## config.mk

```make
export PLATFORM = ihp-sg13g2
export DESIGN_NAME = button_conditioner_flat
export DESIGN_NICKNAME = d
export VERILOG_FILES = /design/src/rtl/button_conditioner_if.sv /design/src/rtl/button_conditioner.sv /design/src/flat_wrapper.sv
export SDC_FILE = /design/constraint.sdc
export NUM_CORES = 1
export LEC_CHECK = 0
export BUFFER_PORTS_ARGS = -buffer_cell sg13g2_buf_2
export CAP_MARGIN = 40
export CORE_ASPECT_RATIO = 0.75
export CORE_MARGIN = 25
export CORE_UTILIZATION = 50
export CTS_BUF_LIST = sg13g2_buf_8
export DETAILED_ROUTE_END_ITERATION = 8
export GPL_TIMING_DRIVEN = 1
export PLACE_DENSITY = 0.71
export SLEW_MARGIN = 20
export SYNTH_ARGS = -nofsm -noshare
export SYNTH_HDL_FRONTEND = slang
export SYNTH_SLANG_ARGS = --single-unit
export TNS_END_PERCENT = 10
```

## constraint.sdc

```tcl
create_clock -name clk -period 1.9 [get_ports clk]
set_input_delay 0.095 -clock clk [delete_from_list [all_inputs] [get_ports clk]]
set_output_delay 0.095 -clock clk [all_outputs]
set_load 0.1 [all_outputs]
```

## src/rtl/button_conditioner_if.sv

```systemverilog
// Signal bundle between a raw push-button pad and its conditioner.
// The slave side is the conditioner; the master side drives the pad and consumes events.
interface button_conditioner_if;
    logic btn_raw;
    logic btn_level;
    logic btn_press;
    logic btn_release;
    logic btn_short;
    logic btn_long;

    modport master (
        output btn_raw,
        input  btn_level,
        input  btn_press,
        input  btn_release,
        input  btn_short,
        input  btn_long
    );

    modport slave (
        input  btn_raw,
        output btn_level,
        output btn_press,
        output btn_release,
        output btn_short,
        output btn_long
    );
endinterface

```

## src/rtl/button_conditioner.sv

```systemverilog
// Push-button front end: 2-flop synchroniser, consecutive-sample debouncer and
// a hold-time FSM producing registered press/release/short/long pulses.
module button_conditioner #(
    parameter logic [16:0] DEBOUNCE_CYCLES = 17'd655,
    parameter logic [16:0] LONG_CYCLES     = 17'd65535
) (
    input  logic                 clk,
    input  logic                 reset,
    button_conditioner_if.slave  bus
);

    typedef enum logic [1:0] {
        IDLE      = 2'd0,
        PRESSED   = 2'd1,
        LONG_HELD = 2'd2
    } state_t;

    logic        r_s1;
    logic        r_s2;
    logic        r_stable;
    logic [16:0] r_db_cnt;
    state_t      r_state;
    logic [16:0] r_hold_cnt;
    logic        r_press;
    logic        r_release;
    logic        r_short;
    logic        r_long;

    logic        w_db_hit;
    logic        w_rise;
    logic        w_fall;

    // Acceptance is decided combinationally so the FSM pulses land in the same
    // cycle the new debounced level becomes visible.
    assign w_db_hit = (r_s2 != r_stable) && (r_db_cnt == (DEBOUNCE_CYCLES - 17'd1));
    assign w_rise   = w_db_hit && r_s2;
    assign w_fall   = w_db_hit && !r_s2;

    always_ff @(posedge clk) begin
        if (!reset) begin
            r_s1     <= 1'b0;
            r_s2     <= 1'b0;
            r_stable <= 1'b0;
            r_db_cnt <= 17'd0;
        end else begin
            r_s1 <= bus.btn_raw;
            r_s2 <= r_s1;
            if (r_s2 == r_stable) begin
                r_db_cnt <= 17'd0;
            end else if (w_db_hit) begin
                r_stable <= r_s2;
                r_db_cnt <= 17'd0;
            end else begin
                r_db_cnt <= r_db_cnt + 17'd1;
            end
        end
    end

    always_ff @(posedge clk) begin
        if (!reset) begin
            r_state    <= IDLE;
            r_hold_cnt <= 17'd0;
            r_press    <= 1'b0;
            r_release  <= 1'b0;
            r_short    <= 1'b0;
            r_long     <= 1'b0;
        end else begin
            r_press   <= 1'b0;
            r_release <= 1'b0;
            r_short   <= 1'b0;
            r_long    <= 1'b0;
            case (r_state)
                IDLE: begin
                    if (w_rise) begin
                        r_state    <= PRESSED;
                        r_hold_cnt <= 17'd1;
                        r_press    <= 1'b1;
                    end
                end
                PRESSED: begin
                    // Release has priority over reaching the hold limit.
                    if (w_fall) begin
                        r_state   <= IDLE;
                        r_release <= 1'b1;
                        r_short   <= 1'b1;
                    end else if (r_hold_cnt == LONG_CYCLES) begin
                        r_state <= LONG_HELD;
                        r_long  <= 1'b1;
                    end else begin
                        r_hold_cnt <= r_hold_cnt + 17'd1;
                    end
                end
                LONG_HELD: begin
                    if (w_fall) begin
                        r_state   <= IDLE;
                        r_release <= 1'b1;
                    end
                end
                default: begin
                    r_state <= IDLE;
                end
            endcase
        end
    end

    assign bus.btn_level   = r_stable;
    assign bus.btn_press   = r_press;
    assign bus.btn_release = r_release;
    assign bus.btn_short   = r_short;
    assign bus.btn_long    = r_long;

endmodule

```

## src/flat_wrapper.sv

```systemverilog
// flat-port wrapper written by rule: the top's interface ports become plain ports
module button_conditioner_flat 
#(
    parameter logic [16:0] DEBOUNCE_CYCLES = 17'd655,
    parameter logic [16:0] LONG_CYCLES     = 17'd65535
)
  (clk, reset, bus_btn_raw, bus_btn_level, bus_btn_press, bus_btn_release, bus_btn_short, bus_btn_long);
  button_conditioner_if bus_i ();
  input  logic clk;
  input  logic reset;
  input wire logic [$bits(bus_i.btn_raw)-1:0] bus_btn_raw;
  output wire logic [$bits(bus_i.btn_level)-1:0] bus_btn_level;
  output wire logic [$bits(bus_i.btn_press)-1:0] bus_btn_press;
  output wire logic [$bits(bus_i.btn_release)-1:0] bus_btn_release;
  output wire logic [$bits(bus_i.btn_short)-1:0] bus_btn_short;
  output wire logic [$bits(bus_i.btn_long)-1:0] bus_btn_long;
  assign bus_i.btn_raw = bus_btn_raw;
  assign bus_btn_level = bus_i.btn_level;
  assign bus_btn_press = bus_i.btn_press;
  assign bus_btn_release = bus_i.btn_release;
  assign bus_btn_short = bus_i.btn_short;
  assign bus_btn_long = bus_i.btn_long;
  button_conditioner #(.DEBOUNCE_CYCLES(DEBOUNCE_CYCLES), .LONG_CYCLES(LONG_CYCLES)) u_core (.clk(clk), .reset(reset), .bus(bus_i));
endmodule
```

=== Word level (Yosys, flattened, before mapping) ===
Index checks and enable logic that the tools add are counted.

* Register bits after elaboration: 43
* Input bits: 3
* Output and inout bits: 5
* Logic and storage cells: 53

* Add/subtract/negate cells: 2
* Eq/ne operators: 11
* Mux-type cells: 12
* Bitwise gates (word level): 3
* Reductions and logical operators: 15

{| class="wikitable"
|+ Operators with widths
! operator !! number
|-
| $mux W17 || 3
|-
| $add A17 B1 Y17 const B || 2
|-
| $pmux W17 S2 || 1
|-
| $eq A17 B10 Y1 const B || 1
|-
| $eq A17 B16 Y1 const B || 1
|-
| $mux W2 || 4
|-
| $reduce_and A2 Y1 || 4
|-
| $pmux W2 S3 || 1
|-
| $reduce_or A3 Y1 || 2
|-
| $ne A2 B1 Y1 const B || 2
|-
| $ne A2 B2 Y1 const B || 2
|-
| $reduce_and A4 Y1 || 1
|-
| $logic_and A1 B1 Y1 || 3
|-
| $mux W1 || 3
|-
| $ne A3 B1 Y1 const B || 1
|-
| $not A1 Y1 || 3
|-
| $reduce_and A3 Y1 || 1
|-
| $eq A2 B1 Y1 const B || 1
|-
| $eq A2 B2 Y1 const B || 1
|-
| $logic_not A2 Y1 || 1
|-
| $reduce_bool A2 Y1 || 1
|-
| $reduce_or A2 Y1 || 1
|-
| $eq A1 B1 Y1 || 1
|-
| $logic_not A1 Y1 || 1
|-
| $ne A1 B1 Y1 || 1
|}

=== Logic depth before layout (Yosys ltp) ===
* Depth after elaboration: 5
* Gate-level depth with buffers: 9
* Gate-level depth less buffers: 6

=== Least setup slack after synthesis ===
No wires, ideal clock.

* Path kind: reg-to-reg
* From: reg u_core.r_stable, in the netlist u_core.bus.btn_level
* To: reg u_core.r_hold_cnt[10]
* Setup time: 127 ps
* Data arrival time: 1489 ps
* Required time: 1773 ps
* Slack: 284 ps
* Cell stages (with the launch flop): 10
* Path buffers: 3
* Period minus slack after synthesis: 1616 ps
* Cells stage by stage: dfrbpq_1 -> xnor2_1 -> or4_1 -> or4_1 -> buf_2 -> o21ai_1 -> buf_4 -> buf_2 -> nor3_1 -> o21ai_1

* Longest elaborated chain between the ends: 5
* Elaborated cells on any way between the ends: 7
* Classes of those cells: eq/ne (3); reduce/logical (4)

{| class="wikitable"
|+ Ends and longest elaborated chain
! what !! line !! RTL
|-
| start: declaration || button_conditioner.sv:20 || <nowiki>logic r_stable;</nowiki>
|-
| start signal: assignment || button_conditioner.sv:51 || <nowiki>r_stable <= r_s2;</nowiki>
|-
| $ne A1 B1 Y1 (*) || button_conditioner.sv:35 || <nowiki>assign w_db_hit = (r_s2 != r_stable) && (r_db_cnt == (DEBOUNCE_CYCLES - 17'd1));</nowiki>
|-
| $logic_and A1 B1 Y1 (*) || button_conditioner.sv:35 ||
|-
| $logic_and A1 B1 Y1, on equally long branches || button_conditioner.sv:37, button_conditioner.sv:36 ||
|-
| $ne A2 B2 Y1 (no line) or $ne A2 B1 Y1 (tied branches) || - ||
|-
| $reduce_and A4 Y1 (no line) (*) || - ||
|-
| end signal: assignment || button_conditioner.sv:90 || <nowiki>r_hold_cnt <= r_hold_cnt + 17'd1;</nowiki>
|-
| end: declaration || button_conditioner.sv:23 || <nowiki>logic [16:0] r_hold_cnt;</nowiki>
|}

Every way passes the cells marked *; elsewhere a longest branch is shown, timed or not.
A chain may end at the register's enable or synchronous reset.

=== Worst setup path after layout ===
* From: reg u_core.r_hold_cnt[0]
* To: reg u_core.r_hold_cnt[3]

* Longest elaborated chain between the ends: 4
* Elaborated cells on any way between the ends: 7
* Classes of those cells: add/sub (1); eq/ne (2); mux (3); reduce/logical (1)

{| class="wikitable"
|+ Ends and longest elaborated chain
! what !! line !! RTL
|-
| $add A17 B1 Y17 || button_conditioner.sv:90 ||
|-
| $mux W17 || button_conditioner.sv:86 || <nowiki>end else if (r_hold_cnt == LONG_CYCLES) begin</nowiki>
|-
| $mux W17 || button_conditioner.sv:82 || <nowiki>if (w_fall) begin</nowiki>
|-
| $pmux W17 S2 || button_conditioner.sv:72 || <nowiki>case (r_state)</nowiki>
|}

Several ways; a longest one is shown, not always the timed one. The select of a mux whose other input is x is not followed.

==> results.md <==
- DR DRC count: 0
- Largest family of logic cells by synthesized area: simple AND/OR/NAND/NOR gates
- Area delta synth->final: 14.2%
- Placer Congestion: 0.478
- CTS Hold Bufs: 0
- Max-Cap Viols: 0
- ANT nets after route: 0
- Hold path depth: 2
- CP max stage cell: or4_2
- # resized after CTS: 0
- Register area share after synthesis: a little over 50%
- Post-Route Setup TNS: 0 ps
- Mux cell area share after synthesis: 0.436%
- Critical R2R Launch: u_core.r_hold_cnt[0]$_SDFFE_PN0P_
- Buffers & Inverters on Critical Path: 1
- Fin crit share: 90.3%
- Hold Path Sink: u_core.r_s1$_SDFF_PN0_
- Avg Cell Area, Syn: 15.8 um2
- # port buffers: 7
- Layout cell share with drive strength beyond 1: 5.78%
- Clk buf depth: 2
- Max VDD drop: about 0.0029 V
- XOR/XNOR Fraction of Synth Area: 5.93%
- Unique cell type count in the Yosys netlist: 30
- Max-fanout violation count: 0
- Clock slew at reported path FFs: 30 ps
- Total core area: 0.00791 mm2
- IO Count: 8
- Arr. time, crit path: 1760 ps
- Worst reg2reg setup slack: ~180 ps
- DR vias: approximately 1900
- WP data required: 1940 ps
- Initial antenna violation count: 0
- Slew headroom: 83.7%
- CTS tree: built
- Post-synthesis register bit count: 43
- Vias in the first global route: 1923
- Final setup viols: 0
- Gr ovfl total: 0
- CTS buffer count: 9
- Crit path max fanout: 8
- WS Path Type: reg -> reg
- Final Skew: 3.79 ps
- R2r endpoint: u_core.r_hold_cnt[3]$_SDFFE_PN0P_
- All-Layer GR Usage: 4.56%
- RSZ-0062 raised after global routing: false
- Fin. Hold Viols: 0
- Clock sink count: 43
- Max stage delay on crit path: 340 ps
- Global-route wire length before repair: 10300 um
- Antenna cells: 0
- Crit path max-delay family: simple AND/OR/NAND/NOR gates
- Post-DP HPWL: 4620 um
- Crit-path cells: nand4_1, or4_2, o21ai_1, buf_2, a21oi_1, nor2b_1, o21ai_1
- NumNets Final: 329
- Simple-Gate Fraction of Synth Area: 30.2%
- Most used cell, CP: o21ai_1
- Post-synthesis cell count: approximately 260
- Final min period: 1720 ps
- Yosys warns: 1
- Clk root buf: buf_8
- Die Wd: 155 um
- Leak: approximately 210 nW
- F_max: 0.583 GHz
- Pin count of the biggest net entering global routing: 9
- Final Routed Wirelength: 6170 um
- Cells on worst reg2reg path: 7
- Drt initial violations: 60
- H-Tree Depth: 3
- Die height: between 100 and 150 um
- Worst-skew pair later-pin latency: between 150 and 200 ps
- Worst Hold Launch: bus_btn_raw
- Status: completed
- Crit path capture type: register
- Well tap count: 0
- Drt pass-1 iters: 4
- CP startpoint kind: register
- Core Util, Final: between 60% and 70%
- Max Slew Vio Count: 0
- Worst Max-Slew Pin Slew: 410 ps
- Cell area power density: 388 mW/mm2
- Row count: 20
- Starting Density: between 50% and 60%
- Vias per inst: 5.69
- DR WL/cell: about 19 um
- Mapped cell area: 0.00416 mm2
- Hold WC Path Type: in -> reg
- Die area: roughly 0.020 mm2
- Setup Fix Bufs, Post-CTS: 0
- Compound-Gate Fraction of Synth Area: around 7.7%
-- placed cells by master, fill, tap and decap left out, types with 2 or more instances in the layout --
cell | netlist | layout
and3_1 | 4 | 4
nand4_1 | 12 | 12
or4_1 | 6 | 6
xor2_1 | 4 | 4
nor4_1 | 2 | 2
xnor2_1 | 13 | 13
nor2_1 | 40 | 40
a22oi_1 | 2 | 2
a21oi_1 | 8 | 8
nand3_1 | 13 | 13
inv_1 | 14 | 19
nand3b_1 | 4 | 4
buf_8 | 1 | 9
nor2b_1 | 6 | 6
dfrbpq_1 | 43 | 43
o21ai_1 | 22 | 22
nand2b_1 | 3 | 3
nor3_1 | 14 | 14
buf_1 | 5 | 14
a21o_1 | 2 | 2
and2_1 | 7 | 7
tiehi | 1 | 43
buf_2 | 5 | 9
nand2_1 | 25 | 25
-- layout make-up --
cell class / count / area, um2
Clock buffer: 9 / 212
Clock inverter: 5 / 27.2
Fill cell: 435 / 3150
Inverter: 14 / 76.2
Multi-Input combinational cell: 192 / 1840
Sequential cell: 43 / 2110
Tie cell: 43 / 312
Timing Repair Buffer: 23 / 183
-- state kept, by name, indices dropped and copies added, names as in the netlist --
name / flops
u_core.bus.btn_level: 1
u_core.r_state: 2
u_core.r_s2: 1
u_core.bus.btn_press: 1
u_core.r_hold_cnt: 17
u_core.r_db_cnt: 17
u_core.bus.btn_short: 1
u_core.bus.btn_long: 1
u_core.r_s1: 1
u_core.bus.btn_release: 1
-- worst reg2reg max path, stage by stage, from the launching register on --
cell and delay, ps:
dfrbpq_1 260, nand4_1 270, or4_2 340, o21ai_1 290, buf_2 210, a21oi_1 50
nor2b_1 90, o21ai_1 90
-- kinds of logic (layout without fill, tap and decap cells) --
family | Yosys count | after routing
muxes | 1 | 1
DFF | 43 | 43
other | 1 | 43
AOI/OAI and AO/OA | 34 | 34
and+or+nand+nor | 140 | 140
buffers and inverters | 27 | 51
xor gates and xnor gates | 17 | 17
-- per-stage QoR --
| stage | area (um2) | total power, mW | setup slack [ps] | cells | hold WS, ps |
|---|---|---|---|---|---|
| after floorplan | 4470 | 1.26 | 284 | 305 | 186 |
| after global placement | 4520 | 1.26 | 291 | 315 | 250 |
| after detailed placement | 4520 | 1.26 | 218 | 315 | 252 |
| after CTS | 4760 | 1.85 | 206 | 329 | 63.8 |
| after global routing | 4760 | 1.90 | 81.6 | 329 | 62.6 |
| final | 4760 | 1.84 | 184 | 329 | 76.0 |
-- per-layer routing --
metal,vias up,global-route usage (%),wire length (um)
Metal5,-,0,2
Metal4,2,0,97
Metal3,26,8.18,3040
Metal2,833,10.3,3030
Metal1,1011,-,-
-- cell usage after synthesis --
| cell type | instances | area (um2) |
|---|---|---|
| buf_8 | 1 | 23.6 |
| and2_1 | 7 | 63.5 |
| nand2_1 | 25 | 181 |
| xor2_1 | 4 | 58.1 |
| buf_1 | 5 | 36.3 |
| inv_1 | 14 | 76.2 |
| xnor2_1 | 13 | 189 |
| a21o_1 | 2 | 25.4 |
| nand4_1 | 12 | 131 |
| nor4_1 | 2 | 21.8 |
| a22oi_1 | 2 | 21.7 |
| a21oi_1 | 8 | 72.6 |
| nand2b_1 | 3 | 27.2 |
| or2_1 | 1 | 9.07 |
| and4_1 | 1 | 14.5 |
| buf_2 | 5 | 45.4 |
| nand3b_1 | 4 | 50.8 |
| nor2_1 | 40 | 290 |
| dfrbpq_1 | 43 | 2110 |
| nand3_1 | 13 | 118 |
| mux2_1 | 1 | 18.1 |
| or4_2 | 1 | 16.3 |
| and3_1 | 4 | 50.8 |
| buf_4 | 2 | 29.0 |
| or4_1 | 6 | 87.1 |
| o21ai_1 | 22 | 200 |
| or3_1 | 1 | 12.7 |
| nor3_1 | 14 | 127 |
| nor2b_1 | 6 | 54.4 |
| tiehi | 1 | 7.26 |
-- worst max path at each step --
| stage | depth (start not counted) | startpoint | to | slack (ps) |
|---|---|---|---|---|
| 6_report | 7 | u_core.r_hold_cnt[0]$_SDFFE_PN0P_ | u_core.r_hold_cnt[3]$_SDFFE_PN0P_ | 180 |
| 5_1_grt | 7 | u_core.r_hold_cnt[0]$_SDFFE_PN0P_ | u_core.r_hold_cnt[3]$_SDFFE_PN0P_ | 80 |
| 3_5_place_dp | 6 | u_core.r_hold_cnt[0]$_SDFFE_PN0P_ | u_core.r_hold_cnt[11]$_SDFFE_PN0P_ | 220 |
| 4_1_cts | 6 | u_core.r_hold_cnt[0]$_SDFFE_PN0P_ | u_core.r_hold_cnt[11]$_SDFFE_PN0P_ | 210 |
| 3_3_place_gp | 7 | u_core.r_hold_cnt[0]$_SDFFE_PN0P_ | u_core.r_hold_cnt[3]$_SDFFE_PN0P_ | 290 |
| 2_1_floorplan | 9 | u_core.bus.btn_level$_SDFFE_PN0P_ | u_core.r_hold_cnt[10]$_SDFFE_PN0P_ | 280 |
-- where the power goes --
group	switching (mW)	internal, mW
sequential	0.00130	1.23
clock	0.236	0.356
combinational	0.0181	0.00473
Note: power is estimated with default switching activity, not from simulation.
